$ cat src/rtl/uart_tx_if.sv
// Byte handshake between the packet layer and the UART transmitter.
// The master drives data/valid and the slave returns ready.
interface uart_tx_if #(
    parameter int DATA_BITS = 8
);
    logic [DATA_BITS-1:0] in_data;
    logic                 in_valid;
    logic                 in_ready;

    modport master (
        output in_data,
        output in_valid,
        input  in_ready
    );

    modport slave (
        input  in_data,
        input  in_valid,
        output in_ready
    );
endinterface

$ cat src/rtl/uart_tx.sv
// UART transmitter: byte FIFO feeding a start/data/parity/stop serializer.
// Frames are sent back to back while the FIFO holds bytes.
module uart_tx #(
    parameter int CLK_PER_BIT = 868,
    parameter int DATA_BITS   = 8,
    parameter int PARITY_EN   = 0,
    parameter int PARITY_ODD  = 0,
    parameter int STOP_BITS   = 1,
    parameter int FIFO_DEPTH  = 4
) (
    input  logic                            clk,
    input  logic                            rst,
    uart_tx_if.slave                        bus,
    output logic                            tx,
    output logic                            busy,
    output logic [$clog2(FIFO_DEPTH+1)-1:0] fifo_count
);
    localparam int AW = $clog2(FIFO_DEPTH);
    localparam int CW = $clog2(FIFO_DEPTH + 1);
    localparam int BW = $clog2(CLK_PER_BIT);

    typedef enum logic [2:0] {
        IDLE,
        START,
        DATA,
        PARITY,
        STOP
    } state_t;

    state_t               state;
    logic [DATA_BITS-1:0] mem [FIFO_DEPTH];
    logic [AW-1:0]        wr_ptr;
    logic [AW-1:0]        rd_ptr;
    logic [DATA_BITS-1:0] shift;
    logic                 par_bit;
    logic [2:0]           bit_cnt;
    logic [BW-1:0]        baud_cnt;

    logic push;
    logic pop;
    logic fifo_empty;
    logic bit_end;
    logic last_data;
    logic last_stop;

    assign bus.in_ready = (fifo_count != CW'(FIFO_DEPTH));
    assign push         = bus.in_valid && bus.in_ready;
    assign fifo_empty   = (fifo_count == '0);
    assign bit_end      = (baud_cnt == BW'(CLK_PER_BIT - 1));
    assign last_data    = (bit_cnt == 3'(DATA_BITS - 1));
    assign last_stop    = (bit_cnt == 3'(STOP_BITS - 1));

    // Pop on leaving IDLE or at the last stop-bit cycle so frames chain.
    assign pop = !fifo_empty &&
                 ((state == IDLE) ||
                  (state == STOP && bit_end && last_stop));

    // Circular byte buffer; a full FIFO refuses pushes regardless of pop.
    always_ff @(posedge clk or posedge rst) begin
        if (rst) begin
            wr_ptr     <= '0;
            rd_ptr     <= '0;
            fifo_count <= '0;
            for (int i = 0; i < FIFO_DEPTH; i++) begin
                mem[i] <= '0;
            end
        end else begin
            if (push) begin
                mem[wr_ptr] <= bus.in_data;
                wr_ptr      <= wr_ptr + 1'b1;
            end
            if (pop) begin
                rd_ptr <= rd_ptr + 1'b1;
            end
            unique case ({push, pop})
                2'b10:   fifo_count <= fifo_count + 1'b1;
                2'b01:   fifo_count <= fifo_count - 1'b1;
                default: fifo_count <= fifo_count;
            endcase
        end
    end

    // Frame sequencer; tx and busy are registered so the line never glitches.
    always_ff @(posedge clk or posedge rst) begin
        if (rst) begin
            state    <= IDLE;
            tx       <= 1'b1;
            busy     <= 1'b0;
            shift    <= '0;
            par_bit  <= 1'b0;
            bit_cnt  <= '0;
            baud_cnt <= '0;
        end else begin
            unique case (state)
                IDLE: begin
                    tx       <= 1'b1;
                    baud_cnt <= '0;
                    if (pop) begin
                        shift   <= mem[rd_ptr];
                        par_bit <= (^mem[rd_ptr]) ^ 1'(PARITY_ODD);
                        bit_cnt <= '0;
                        tx      <= 1'b0;
                        busy    <= 1'b1;
                        state   <= START;
                    end
                end
                START: begin
                    if (bit_end) begin
                        baud_cnt <= '0;
                        tx       <= shift[0];
                        shift    <= shift >> 1;
                        state    <= DATA;
                    end else begin
                        baud_cnt <= baud_cnt + 1'b1;
                    end
                end
                DATA: begin
                    if (bit_end) begin
                        baud_cnt <= '0;
                        if (last_data) begin
                            bit_cnt <= '0;
                            if (PARITY_EN != 0) begin
                                tx    <= par_bit;
                                state <= PARITY;
                            end else begin
                                tx    <= 1'b1;
                                state <= STOP;
                            end
                        end else begin
                            bit_cnt <= bit_cnt + 1'b1;
                            tx      <= shift[0];
                            shift   <= shift >> 1;
                        end
                    end else begin
                        baud_cnt <= baud_cnt + 1'b1;
                    end
                end
                PARITY: begin
                    if (bit_end) begin
                        baud_cnt <= '0;
                        bit_cnt  <= '0;
                        tx       <= 1'b1;
                        state    <= STOP;
                    end else begin
                        baud_cnt <= baud_cnt + 1'b1;
                    end
                end
                STOP: begin
                    if (bit_end) begin
                        baud_cnt <= '0;
                        if (!last_stop) begin
                            bit_cnt <= bit_cnt + 1'b1;
                        end else if (pop) begin
                            shift   <= mem[rd_ptr];
                            par_bit <= (^mem[rd_ptr]) ^ 1'(PARITY_ODD);
                            bit_cnt <= '0;
                            tx      <= 1'b0;
                            state   <= START;
                        end else begin
                            tx    <= 1'b1;
                            busy  <= 1'b0;
                            state <= IDLE;
                        end
                    end else begin
                        baud_cnt <= baud_cnt + 1'b1;
                    end
                end
                default: begin
                    tx    <= 1'b1;
                    busy  <= 1'b0;
                    state <= IDLE;
                end
            endcase
        end
    end
endmodule

$ cat src/flat_wrapper.sv
// flat-port wrapper written by rule: the top's interface ports become plain ports
module uart_tx_flat 
#(
    parameter int CLK_PER_BIT = 868,
    parameter int DATA_BITS   = 8,
    parameter int PARITY_EN   = 0,
    parameter int PARITY_ODD  = 0,
    parameter int STOP_BITS   = 1,
    parameter int FIFO_DEPTH  = 4
)
  (clk, rst, tx, busy, fifo_count, bus_in_data, bus_in_valid, bus_in_ready);
  uart_tx_if #(.DATA_BITS(DATA_BITS)) bus_i ();
  input  logic clk;
  input  logic rst;
  output logic tx;
  output logic busy;
  output logic [$clog2(FIFO_DEPTH+1)-1:0] fifo_count;
  input wire logic [$bits(bus_i.in_data)-1:0] bus_in_data;
  input wire logic [$bits(bus_i.in_valid)-1:0] bus_in_valid;
  output wire logic [$bits(bus_i.in_ready)-1:0] bus_in_ready;
  assign bus_i.in_data = bus_in_data;
  assign bus_i.in_valid = bus_in_valid;
  assign bus_in_ready = bus_i.in_ready;
  uart_tx #(.CLK_PER_BIT(CLK_PER_BIT), .DATA_BITS(DATA_BITS), .PARITY_EN(PARITY_EN), .PARITY_ODD(PARITY_ODD), .STOP_BITS(STOP_BITS), .FIFO_DEPTH(FIFO_DEPTH)) u_core (.clk(clk), .rst(rst), .bus(bus_i), .tx(tx), .busy(busy), .fifo_count(fifo_count));
endmodule
$ cat config.mk
export PLATFORM = ihp-sg13g2
export DESIGN_NAME = uart_tx_flat
export DESIGN_NICKNAME = d
export VERILOG_FILES = /design/src/rtl/uart_tx_if.sv /design/src/rtl/uart_tx.sv /design/src/flat_wrapper.sv
export SDC_FILE = /design/constraint.sdc
export NUM_CORES = 1
export LEC_CHECK = 0
export CORE_MARGIN = 17
export CORE_UTILIZATION = 52
export DETAILED_ROUTE_END_ITERATION = 16
export DONT_BUFFER_PORTS = 1
export MAX_ROUTING_LAYER = Metal4
export PLACE_DENSITY = 0.74
export SYNTH_ARGS = -nofsm -noshare
export SYNTH_HDL_FRONTEND = slang
export SYNTH_SLANG_ARGS = --single-unit
$ cat constraint.sdc
create_clock -name clk -period 1.68 [get_ports clk]
set_input_delay 0.084 -clock clk [delete_from_list [all_inputs] [get_ports clk]]
set_output_delay 0.084 -clock clk [all_outputs]
set_load 0.02 [all_outputs]
Word level (Yosys, flattened, before mapping)
Index checks and enable logic that the tools add are counted.
{"block": "totals", "reg_bits": 65, "wordCells": 109}
{"block": "op_classes", "addsub": 6, "magnitude_cmp": 3, "eq_ne": 18, "mux": 45, "bitwise_logic": 3, "n_reduce_logical": 21}
{"operator": "$mux W8", "count": 9}
{"operator": "$mux W3", "count": 13}
{"operator": "$bwmux W32", "count": 1}
{"operator": "$pmux W8 S4", "count": 1}
{"operator": "$pmux W10 S2", "count": 1}
{"operator": "$bmux W8 S2", "count": 1}
{"operator": "$demux W8 S2", "count": 1}
{"operator": "$pmux W3 S5", "count": 1}
{"operator": "$ne A2 B1 Y1 const B", "count": 7}
{"operator": "$mux W1", "count": 12}
{"operator": "$pmux W3 S4", "count": 1}
{"operator": "$add A10 B1 Y10 const B", "count": 1}
{"operator": "$eq A10 B10 Y1 const B", "count": 1}
{"operator": "$mux W10", "count": 1}
{"operator": "$reduce_and A5 Y1", "count": 2}
{"operator": "$logic_not A3 Y1", "count": 3}
{"operator": "$reduce_bool A4 Y1", "count": 2}
{"operator": "$reduce_and A7 Y1", "count": 1}
{"operator": "$add A3 B1 Y3 const B", "count": 2}
{"operator": "$eq A3 B2 Y1 const B", "count": 2}
{"operator": "$eq A3 B3 Y1 const B", "count": 2}
{"operator": "$ge A3 B3 Y1 const B", "count": 2}
{"operator": "$not A2 Y3", "count": 2}
{"operator": "$pmux W3 S2", "count": 1}
{"operator": "other kinds (19)", "count": 26}

Longest topological paths before layout
Gate-level depths: netlist (run 1).
{"block": "depth", "depth_word": 9, "ltp_mapped": 8, "mapped_depth_nobuf": 5}

Worst setup path before layout (run 1)
No wires, ideal clock.
{"block": "synth_timing", "kind": "register to register", "start": "reg u_core.baud_cnt[0]", "end": "reg u_core.shift[0]", "setup_ns": 0.138, "t_arrival_ns": 1.185, "required_time_ns": 1.542, "path_slack_ns": 0.357, "stages_incl_launch_ff": 7, "cell_sequence": "dfrbpq_1 nand3b_1 nor4_2 a21o_1 nand3_1 buf_4 a221oi_1"}
{"block": "synth_between", "elab_chain_cells": 9}
{"element": "from (decl)", "line": "uart_tx.sv:37", "text": "logic [BW-1:0] baud_cnt;"}
{"element": "from (signal assigned)", "line": "uart_tx.sv:114", "text": "baud_cnt <= baud_cnt + 1'b1;"}
{"element": "from (signal assigned)", "line": "uart_tx.sv:135", "text": "baud_cnt <= baud_cnt + 1'b1;"}
{"element": "from (signal assigned)", "line": "uart_tx.sv:145", "text": "baud_cnt <= baud_cnt + 1'b1;"}
{"element": "$eq A10 B10 Y1 (*)", "line": "uart_tx.sv:49", "text": "assign bit_end = (baud_cnt == BW'(CLK_PER_BIT - 1));"}
{"element": "$logic_and A1 B1 Y1 (2 in series)", "line": "uart_tx.sv:56", "text": "(state == STOP && bit_end && last_stop));"}
{"element": "$logic_or A1 B1 Y1", "line": "uart_tx.sv:55", "text": "((state == IDLE) ||"}
{"element": "$logic_and A1 B1 Y1", "line": "uart_tx.sv:54", "text": "assign pop = !fifo_empty &&"}
{"element": "$mux W8 (3 in series)"}
{"element": "$pmux W8 S4"}
{"element": "to (signal assigned)", "line": "uart_tx.sv:99", "text": "shift <= mem[rd_ptr];"}
{"element": "to (signal assigned)", "line": "uart_tx.sv:111", "text": "shift <= shift >> 1;"}
{"element": "to (signal assigned)", "line": "uart_tx.sv:132", "text": "shift <= shift >> 1;"}
{"element": "to (decl)", "line": "uart_tx.sv:34", "text": "logic [DATA_BITS-1:0] shift;"}
Mark *: on every way between the ends. The rest lies on a longest branch, timed or not. The select of a mux whose other input is x is not followed.
A chain may end at the register's enable or synchronous reset.

Worst setup path after layout (run 1)
{"block": "layout_timing", "start": "reg u_core.baud_cnt[0]", "end": "reg u_core.shift[2]"}
Same word-level chain as after synthesis.

==> flow_summary.ini, run 1 <==
[setup_path]
start_kind = flip-flop
cp-end-kind = flip-flop
critPathMaxFanout = 8
cp.required_ns = 1.86
crit_buf_inv = 0
crit_type = flip-flop to flip-flop
crit_slowest_cell = nor4_2
cp.arrival_ns = 1.67
crit_family = simple AND/OR/NAND/NOR gates
max_stage_delay_ns = 0.27
path_cells = nand3b_1 > nor4_2 > a21o_1 > nand3_1 > a221oi_1

[timing]
period_needed_ns = 1.49
hold_viol = 0
fmax_mhz = 673
worstMarginPinSlew_ns = 0.512
setup_violations = 0
final_min_period_over_clock_period_pct = 88.5
fin_tns_setup_ns = 0
hold_slack_ns = 0.0119
report.final.slew_viol_count = 0
drv_fanout = 1
slew_headroom_pct = 79.6
rsz0062_at_grt = false
fin_skew_ns = 0.00502

[clock_tree]
root_buffer = buf_4
insertion_delay_ns = 0.33
path_clk_slew_ns = 0.03
cts_resized = 0
cts_buffers = 17
htreeDepth = 4
postCtsSetupRepairBufs = 0
cts.sinks = 65
cts_buffer_depth = 2
holdBufCountCts = 9
cts_tree = done

[power_and_ir_drop]
p_per_area_mw_per_mm2 = 836
p_leak_nw = 312
vdd_drop_max_mv = 9.38
p_total_mw = 5.57

[synth]
synthCells = 295
ys_types = 38
netlist_area_mm2 = 0.00601
syn-num-nets = 306
ys_warn_count = 1
ys_seq_area_share_pct = 53.0
yosys_register_bits = 65
synth.avg_cell_area_um2 = 20.4

[routing]
drtIter0Drc = 137
dr_wl_metal3_um = 3870
wl_metal2_um = 4730
drc = 0
ant_nets = 0
dr.pass1.iters = 7
viasPerCell = 6.59
num_vias = 2301
wire_per_inst_um = 25.3
route.metal4.wl_um = 219
drt-total-wl_um = 8820

[worst_hold_path]
hold_class = input port to flip-flop

[floorplanning]
initial_core_util_pct = 55.0
die_w_um = 142
dieArea_mm2 = 0.0200
core_area_mm2 = 0.0109
rows = 27
io_pins = 17
die-height_um = 142
tapCellCount = 0

[global_routing]
antenna_found_initial = 0
grt_pass1_vias = 2447
grt_usage_pct = 9.33
grt_max_degree = 17
overflow = 0
grt_pass1_wl_um = 15200

[finish]
nNetsFinal = 347
fin_area_mm2 = 0.00666
post-route-util_pct = 61.0
area_growth_pct = 10.8
drive_above_1_share_pct = 9.74
antenna_cells = 0

[placement]
postPlaceCellArea_mm2 = 0.00604
gp_congestion = 0.565
port-buffer-count = 0
dp_hpwl_um = 6320

[run_status]
status = complete, but fails checks
violations = max-fanout violations

[run]
drv_cap = 0
Yosys cell counts:
cell / count / area [µm²]
nand2_1: 15 / 109
nor3_2: 1 / 16.3
a21oi_1: 9 / 81.6
nand4_1: 3 / 32.7
a21o_1: 6 / 76.2
inv_1: 19 / 103
buf_4: 2 / 29.0
or2_1: 5 / 45.4
nor2b_2: 1 / 12.7
a221oi_1: 9 / 131
nand2_2: 1 / 10.9
nand3b_1: 5 / 63.5
o21ai_1: 22 / 200
nor2_1: 10 / 72.6
buf_1: 9 / 65.3
nor4_1: 5 / 54.4
nor2b_1: 1 / 9.07
dfrbpq_1: 65 / 3180
and4_1: 1 / 14.5
or4_1: 1 / 14.5
and4_2: 1 / 16.3
nand3_1: 11 / 99.8
a22oi_1: 2 / 21.7
buf_8: 3 / 70.8
nor2_2: 8 / 87.1
buf_2: 2 / 18.1
or3_1: 2 / 25.4
or3_2: 2 / 29.0
a21oi_2: 1 / 14.5
nor4_2: 1 / 21.8
mux4_1: 8 / 305
and3_1: 2 / 25.4
xor2_1: 4 / 58.1
mux2_1: 36 / 653
nor3_1: 8 / 72.6
nand2b_1: 4 / 36.3
xnor2_1: 7 / 102
and2_1: 3 / 27.2
layout by cell type (no fill, tap or decap), types with 2 or more instances in the layout:
| cell | count |
|---|---|
| or2_1 | 5 |
| inv_1 | 34 |
| nand4_1 | 3 |
| nand2b_1 | 4 |
| xnor2_1 | 7 |
| or3_2 | 2 |
| and3_1 | 2 |
| nand2_1 | 15 |
| a21oi_1 | 9 |
| buf_8 | 16 |
| or3_1 | 2 |
| a21o_1 | 6 |
| xor2_1 | 4 |
| nor4_1 | 5 |
| mux4_1 | 8 |
| dfrbpq_1 | 65 |
| dlygate4sd3_1 | 9 |
| buf_1 | 28 |
| a221oi_1 | 9 |
| mux2_1 | 36 |
| nor3_1 | 8 |
| nor2_2 | 8 |
| o21ai_1 | 22 |
| nand3_1 | 11 |
| and2_1 | 3 |
| nor2_1 | 10 |
| nand3b_1 | 5 |
| a22oi_1 | 2 |
tightest hold or removal path, cell delays in order:
cell and delay [ns]:
nand3_1 0.03, mux2_1 0.09, mux2_1 0.08
logic make-up after synthesis:
group                  count (synthesis)  share of synthesized area (%)
AND/OR/NAND/NOR                       91                           14.9
flip-flops                            65                           53.0
AO/OA/AOI/OAI                         49                           8.72
multiplexers                          44                           15.9
buffers and inverters                 35                           4.77
XOR/XNOR                              11                           2.66
power by group:
group | total (mW) | internal [mW] | switching, mW
sequential | 3.25 | 2.96 | 0.290
clock | 1.20 | 0.744 | 0.455
combinational | 1.12 | 0.686 | 0.436
total | 5.57 | 4.38 | 1.18
metrics by stage:
stage	worst slack (ns)	instances
after global routing	0.0204	349
after detailed placement	0.223	308
after global placement	0.263	308
after CTS	0.183	349
final	0.194	349
after floorplan	0.251	295
area by class of cell:
cell class                 instances  area, µm²
clock buffer                      17        392
clock inverter                    15       81.6
fill                             529       4270
inverter                          19        103
multi-input combinational        195       2540
sequential                        65       3180
timing repair buffer              38        359
metal layers:
layer	part of all wire [%]	global-route usage, %
Metal3	44	10.7
Metal2	54	16.8
Metal4	2.5	0.0695
Metal5	0	-
path summary, 6_finish.rpt:
kind / start / end / slack, ns / depth (start not counted)
max: u_core.baud_cnt[0] / u_core.shift[2] / 0.19 / 5
min: bus_in_valid / u_core.fifo_count[2] / 0.01 / 3
max reg2reg: u_core.baud_cnt[0] / u_core.shift[2] / 0.19 / 5
min reg2reg: u_core.shift[7] / u_core.shift[6] / 0.30 / 2
max in group asynchronous: rst / u_core.mem[18] / 1.13 / 3
min in group asynchronous: rst / u_core.rd_ptr[0] / 0.04 / 1
flip-flops by register name, summed over array words and instances (netlist names):
name / cells
u_core.busy: 1
u_core.shift: 8
u_core.bit_cnt: 3
u_core.mem: 32
u_core.fifo_count: 3
u_core.baud_cnt: 10
u_core.wr_ptr: 2
u_core.tx: 1
u_core.state: 3
u_core.rd_ptr: 2
No activity file was read; power rests on OpenSTA's default activity.
==> run 2: changes to the inputs <==
--- a/config.mk
+++ b/config.mk
@@ -5,12 +5,15 @@
 export SDC_FILE = /design/constraint.sdc
 export NUM_CORES = 1
 export LEC_CHECK = 0
+export CAP_MARGIN = 40
+export CELL_PAD_IN_SITES_DETAIL_PLACEMENT = 0
+export CELL_PAD_IN_SITES_GLOBAL_PLACEMENT = 1
 export CORE_MARGIN = 17
 export CORE_UTILIZATION = 52
 export DETAILED_ROUTE_END_ITERATION = 16
 export DONT_BUFFER_PORTS = 1
 export MAX_ROUTING_LAYER = Metal4
-export PLACE_DENSITY = 0.74
+export PLACE_DENSITY = 0.85
 export SYNTH_ARGS = -nofsm -noshare
 export SYNTH_HDL_FRONTEND = slang
 export SYNTH_SLANG_ARGS = --single-unit
==> run 2 against run 1 <==
The run still ends with max-fanout violations unresolved. Largest power group unchanged. Clock power about the same. Die area unchanged. Wire length up 7.0%. Flip-flop and latch count unchanged.
==> flow_summary.ini, run 2 (synthesis gave the netlist of run 1 again) <==
[finish]
reg_top3 = u_core.mem: 32 flops, u_core.baud_cnt: 10 flops, u_core.shift: 8 flops
antenna_cells = 0
nNetsFinal = 346
top_register = u_core.mem
area_growth_pct = 10.7
nFillCells = 522
layout_commonest_cell = dfrbpq_1
largest_register_ffs = 32
multi_input_area_mm2 = 0.00254
regArea_mm2 = 0.00318
drive_above_1_share_pct = 10.1
layout_common_cells = dfrbpq_1, mux2_1, inv_1

[timing]
slew_headroom_pct = 83.2
fin_tns_setup_ns = 0
fin_skew_ns = 0.00456
final_min_period_over_clock_period_pct = 87.5
setup_violations = 0
drv_fanout = 1
rsz0062_at_grt = false
worstMarginPinSlew_ns = 0.422
hold_viol = 0
report.final.slew_viol_count = 0
hold_slack_ns = 0.0209
period_needed_ns = 1.47
fmax_mhz = 681

[setup_path]
cp.required_ns = 1.89
crit_cells = 5
reg2regPathDepth = 5
critPathCapture = u_core.mem[25]
reg2reg_from = u_core.fifo_count[1]
cp-end-kind = flip-flop
regToRegSetupSlack_ns = 0.21
crit_slowest_cell = nor3_2
crit_type = flip-flop to flip-flop
crit_buf_inv = 1
r2r-end = u_core.mem[25]
max_stage_delay_ns = 0.35
cp.arrival_ns = 1.68
critPathMaxFanout = 8
critical_path.startpoint = u_core.fifo_count[1]
start_kind = flip-flop
path_cells = nor2_2 > a21oi_1 > inv_1 > nor3_2 > mux2_1
crit_family = simple AND/OR/NAND/NOR gates

[floorplanning]
core_area_mm2 = 0.0109
rows = 27
dieArea_mm2 = 0.0200
io_pins = 17
die-height_um = 142
die_w_um = 142
initial_core_util_pct = 55.0
tapCellCount = 0

[power_and_ir_drop]
power_frac_seq_pct = 58.5
clock_power_share_pct = 21.5
p_leak_nw = 314
power_frac_comb_pct = 20.0
p_per_area_mw_per_mm2 = 843
p_switching_mw = 1.22
swShare_pct = 21.8
vdd_drop_max_mv = 5.50
p_int_mw = 4.38

[routing]
dr.pass1.iters = 4
drtIter0Drc = 119
drt-total-wl_um = 9440
drc = 0
viasPerCell = 6.76
wl_metal2_um = 4830
wire_per_inst_um = 27.1
route.metal4.wl_um = 241
dr_wl_metal3_um = 4360
num_vias = 2353
ant_nets = 0

[clock_tree]
root_buffer = buf_4
cts.sinks = 65
cts_resized = 0
cts_buffer_depth = 2
cts_buffers = 17
insertion_delay_ns = 0.33
cts_tree = done
postCtsSetupRepairBufs = 0
path_clk_slew_ns = 0.03
htreeDepth = 4

[global_routing]
antenna_found_initial = 0
grt_usage_pct = 9.83
overflow = 0
grt_pass1_wl_um = 15800
grt_pass1_vias = 2485
grt_max_degree = 17

[run_status]
status = complete, but fails checks
violations = max-fanout violations

[worst_hold_path]
hold_class = input port to flip-flop
hold_path_startpoint = bus_in_valid

[placement]
gp_congestion = 0.612
port-buffer-count = 0
dp_hpwl_um = 6430

[run]
drv_cap = 0
[run 2: cell type report]
| class | instances | share of cell area, % |
|---|---|---|
| Clock inverter | 15 | 1.23 |
| Clock buffer | 17 | 5.89 |
| Timing Repair Buffer | 37 | 5.32 |
| Inverter | 19 | 1.55 |
| Multi-Input combinational cell | 195 | 38.2 |
| Sequential cell | 65 | 47.9 |
[run 2: power by group through the flow]
stage	combinational, mW	clock [mW]	sequential [mW]
2_1_floorplan	0.948	0	3.18
5_1_grt	1.23	1.30	3.34
3_5_place_dp	1.09	0	3.29
4_1_cts	1.12	1.23	3.28
6_report	1.12	1.21	3.28
3_3_place_gp	1.08	0	3.28
[run 2: worst min-delay path by stage]
stage               depth (start not counted)                   end  slack [ns]
detailed placement                          1        u_core.mem[29]        0.22
global route                                3  u_core.fifo_count[2]       0.003
CTS                                         3  u_core.fifo_count[2]       0.006
global placement                            1        u_core.mem[24]        0.22
floorplan                                   1        u_core.mem[24]        0.21
finish                                      3  u_core.fifo_count[2]        0.02
[run 2: per-stage QoR]
stage / util, % / cells / instance area [µm²] / power [mW] / setup WS (ns)
finish: 60.9 / 348 / 6650 / 5.61 / 0.211
global route: 60.9 / 348 / 6650 / 5.86 / 0.0818
global placement: 55.2 / 307 / 6030 / 4.37 / 0.225
CTS: 60.9 / 348 / 6650 / 5.62 / 0.187
floorplan: - / 295 / 6010 / 4.13 / 0.251
detailed placement: 55.2 / 307 / 6030 / 4.38 / 0.200
[run 2: timing repair]
action	in CTS	in global routing
endpoints found under the setup margin	0	0
hold endpoints to repair	34	0
hold buffers	9	0
[run 2: per-layer routing]
metal / global-route usage, % / part of all wire [%] / vias to the layer above
Metal4: 0.162 / 2.6 / 0
Metal5: - / 0 / -
Metal2: 17.0 / 51 / 1101
Metal1: - / - / 1215
Metal3: 11.8 / 46 / 37
[run 2: worst min-delay path: stages]
cell and delay, ns:
nand3_1 0.03, mux2_1 0.09, mux2_1 0.08
==> run 3: changes to the inputs <==
--- a/config.mk
+++ b/config.mk
@@ -10,10 +10,12 @@
 export CELL_PAD_IN_SITES_GLOBAL_PLACEMENT = 1
 export CORE_MARGIN = 17
 export CORE_UTILIZATION = 52
+export CTS_CLUSTER_DIAMETER = 200
 export DETAILED_ROUTE_END_ITERATION = 16
 export DONT_BUFFER_PORTS = 1
 export MAX_ROUTING_LAYER = Metal4
 export PLACE_DENSITY = 0.85
+export SETUP_SLACK_MARGIN = 0.5
 export SYNTH_ARGS = -nofsm -noshare
 export SYNTH_HDL_FRONTEND = slang
 export SYNTH_SLANG_ARGS = --single-unit
==> run 3 against run 2 <==
The run still ends with max-fanout violations unresolved. Combinational power increased by 8%. Sequential power barely moved. Sequential share of layout area fell by 2.5 points. Critical endpoint is now u_core.shift[4].
==> flow_summary.ini, run 3 (synthesis gave the netlist of run 1 again) <==
[floorplanning]
dieArea_mm2 = 0.0200
io_pins = 17
core_area_mm2 = 0.0109
initial_core_util_pct = 55.0
die-height_um = 142
rows = 27
die_w_um = 142
tapCellCount = 0

[power_and_ir_drop]
p_per_area_mw_per_mm2 = 804
p_leak_nw = 297
vdd_drop_max_mv = 6.32

[global_routing]
overflow = 0
grt_pass1_wl_um = 16000
grt_pass1_vias = 2525
antenna_found_initial = 0
grt_usage_pct = 9.72
grt_max_degree = 17

[timing]
final_min_period_over_clock_period_pct = 75.4
fin_tns_setup_ns = 0
setup_violations = 0
period_needed_ns = 1.27
fmax_mhz = 789
slew_headroom_pct = 86.4
drv_fanout = 1
rsz0062_at_grt = true
worstMarginPinSlew_ns = 0.341
hold_viol = 0
fin_skew_ns = 0.00297
report.final.slew_viol_count = 0

[finish]
drive_above_1_share_pct = 18.0
reg_top3 = u_core.mem: 32 flops, u_core.baud_cnt: 10 flops, u_core.shift: 8 flops
largest_register_ffs = 32
nFillCells = 489
stdcell_count = 383
top_register = u_core.mem
post-route-util_pct = 64.6
antenna_cells = 0
area_growth_pct = 17.5
nNetsFinal = 381
regArea_mm2 = 0.00320
multi_input_area_mm2 = 0.00259
layout_commonest_cell = dfrbpq_1
layout_common_cells = dfrbpq_1, buf_1, mux2_1

[run_status]
violations = max-fanout violations
status = complete, but fails checks

[routing]
viasPerCell = 6.52
num_vias = 2496
dr_wl_metal3_um = 4220
wire_per_inst_um = 25.4
drtIter0Drc = 201
drc = 0
drt-total-wl_um = 9730
ant_nets = 0
dr.pass1.iters = 4
wl_metal2_um = 5270
route.metal4.wl_um = 241

[clock_tree]
root_buffer = buf_4
insertion_delay_ns = 0.33
cts.sinks = 65
htreeDepth = 4
cts_buffer_depth = 2
cts_tree = done
cts_buffers = 17
path_clk_slew_ns = 0.03

[setup_path]
max_stage_delay_ns = 0.21
crit_type = flip-flop to flip-flop
critPathMaxFanout = 6
path_cells = nand3b_1 > nor4_2 > buf_1 > o21ai_1 > buf_2 > buf_2 > nor2_2 > a221oi_1
cp-end-kind = flip-flop
crit_slowest_cell = nor4_2
regToRegSetupSlack_ns = 0.41
reg2reg_from = u_core.baud_cnt[3]
path_common_cell = buf_2
cp.required_ns = 1.87
start_kind = flip-flop
reg2regPathDepth = 8
cp.arrival_ns = 1.46
r2r-end = u_core.shift[4]

[worst_hold_path]
hold_path_startpoint = bus_in_valid
whs_path_depth = 3
hold_path_end = u_core.fifo_count[2]
hold_class = input port to flip-flop

[placement]
dp.cells = 307
dp_hpwl_um = 6520
port-buffer-count = 0
gp_congestion = 0.564

[run]
drv_cap = 0
run 3: area by class of cell:
cell class / instances / area share, %
repair buffers: 72 / 9.77
multi-input cells: 195 / 36.6
clock inverters: 15 / 1.16
clock buffers: 17 / 5.55
flip-flops and latches: 65 / 45.4
inverters: 19 / 1.49
run 3: timing repair:
item	CTS	global route
hold buffers	10	0
hold endpoints to repair	38	0
resized for setup	20	7
pin swaps	9	12
setup endpoints to repair	53	25
setup buffers	20	14
run 3: worst max path at each step:
stage | to | startpoint | slack, ns
after CTS | u_core.shift[6] | u_core.bit_cnt[0] | 0.45
after global placement | u_core.shift[4] | u_core.bit_cnt[0] | 0.27
after global routing | u_core.shift[6] | u_core.bit_cnt[0] | 0.29
after floorplan | u_core.shift[0] | u_core.baud_cnt[6] | 0.47
final | u_core.shift[4] | u_core.baud_cnt[3] | 0.41
after detailed placement | u_core.shift[6] | u_core.bit_cnt[0] | 0.27
run 3: critical path: cells and delay by family, from the launching register on:
family | cells | cell delay (ns)
buf+inv | 3 | 0.40
simple gates | 3 | 0.42
compound gates | 2 | 0.13
flops | 1 | 0.20
run 3: report_power, final:
group / switching [mW] / internal [mW] / total [mW]
combinational: 0.477 / 0.731 / 1.21
clock: 0.453 / 0.743 / 1.20
sequential: 0.301 / 2.97 / 3.27
run 3: metrics by stage:
| step | power (mW) | area [µm²] | hold slack, ns | setup slack (ns) |
|---|---|---|---|---|
| floorplan | 4.13 | 6020 | 0.213 | 0.466 |
| global placement | 4.35 | 6040 | 0.216 | 0.272 |
| detailed placement | 4.38 | 6040 | 0.216 | 0.274 |
| CTS | 5.68 | 6910 | 0.00978 | 0.450 |
| global route | 5.93 | 7060 | 0.0173 | 0.295 |
| finish | 5.68 | 7060 | 0.0209 | 0.413 |
run 3: layer usage:
layer	share of wire [%]	vias to the layer above	GRT usage [%]
Metal5	0	-	-
Metal4	2.5	0	0
Metal3	43	47	10.9
Metal2	54	1167	17.9
Metal1	-	1282	-
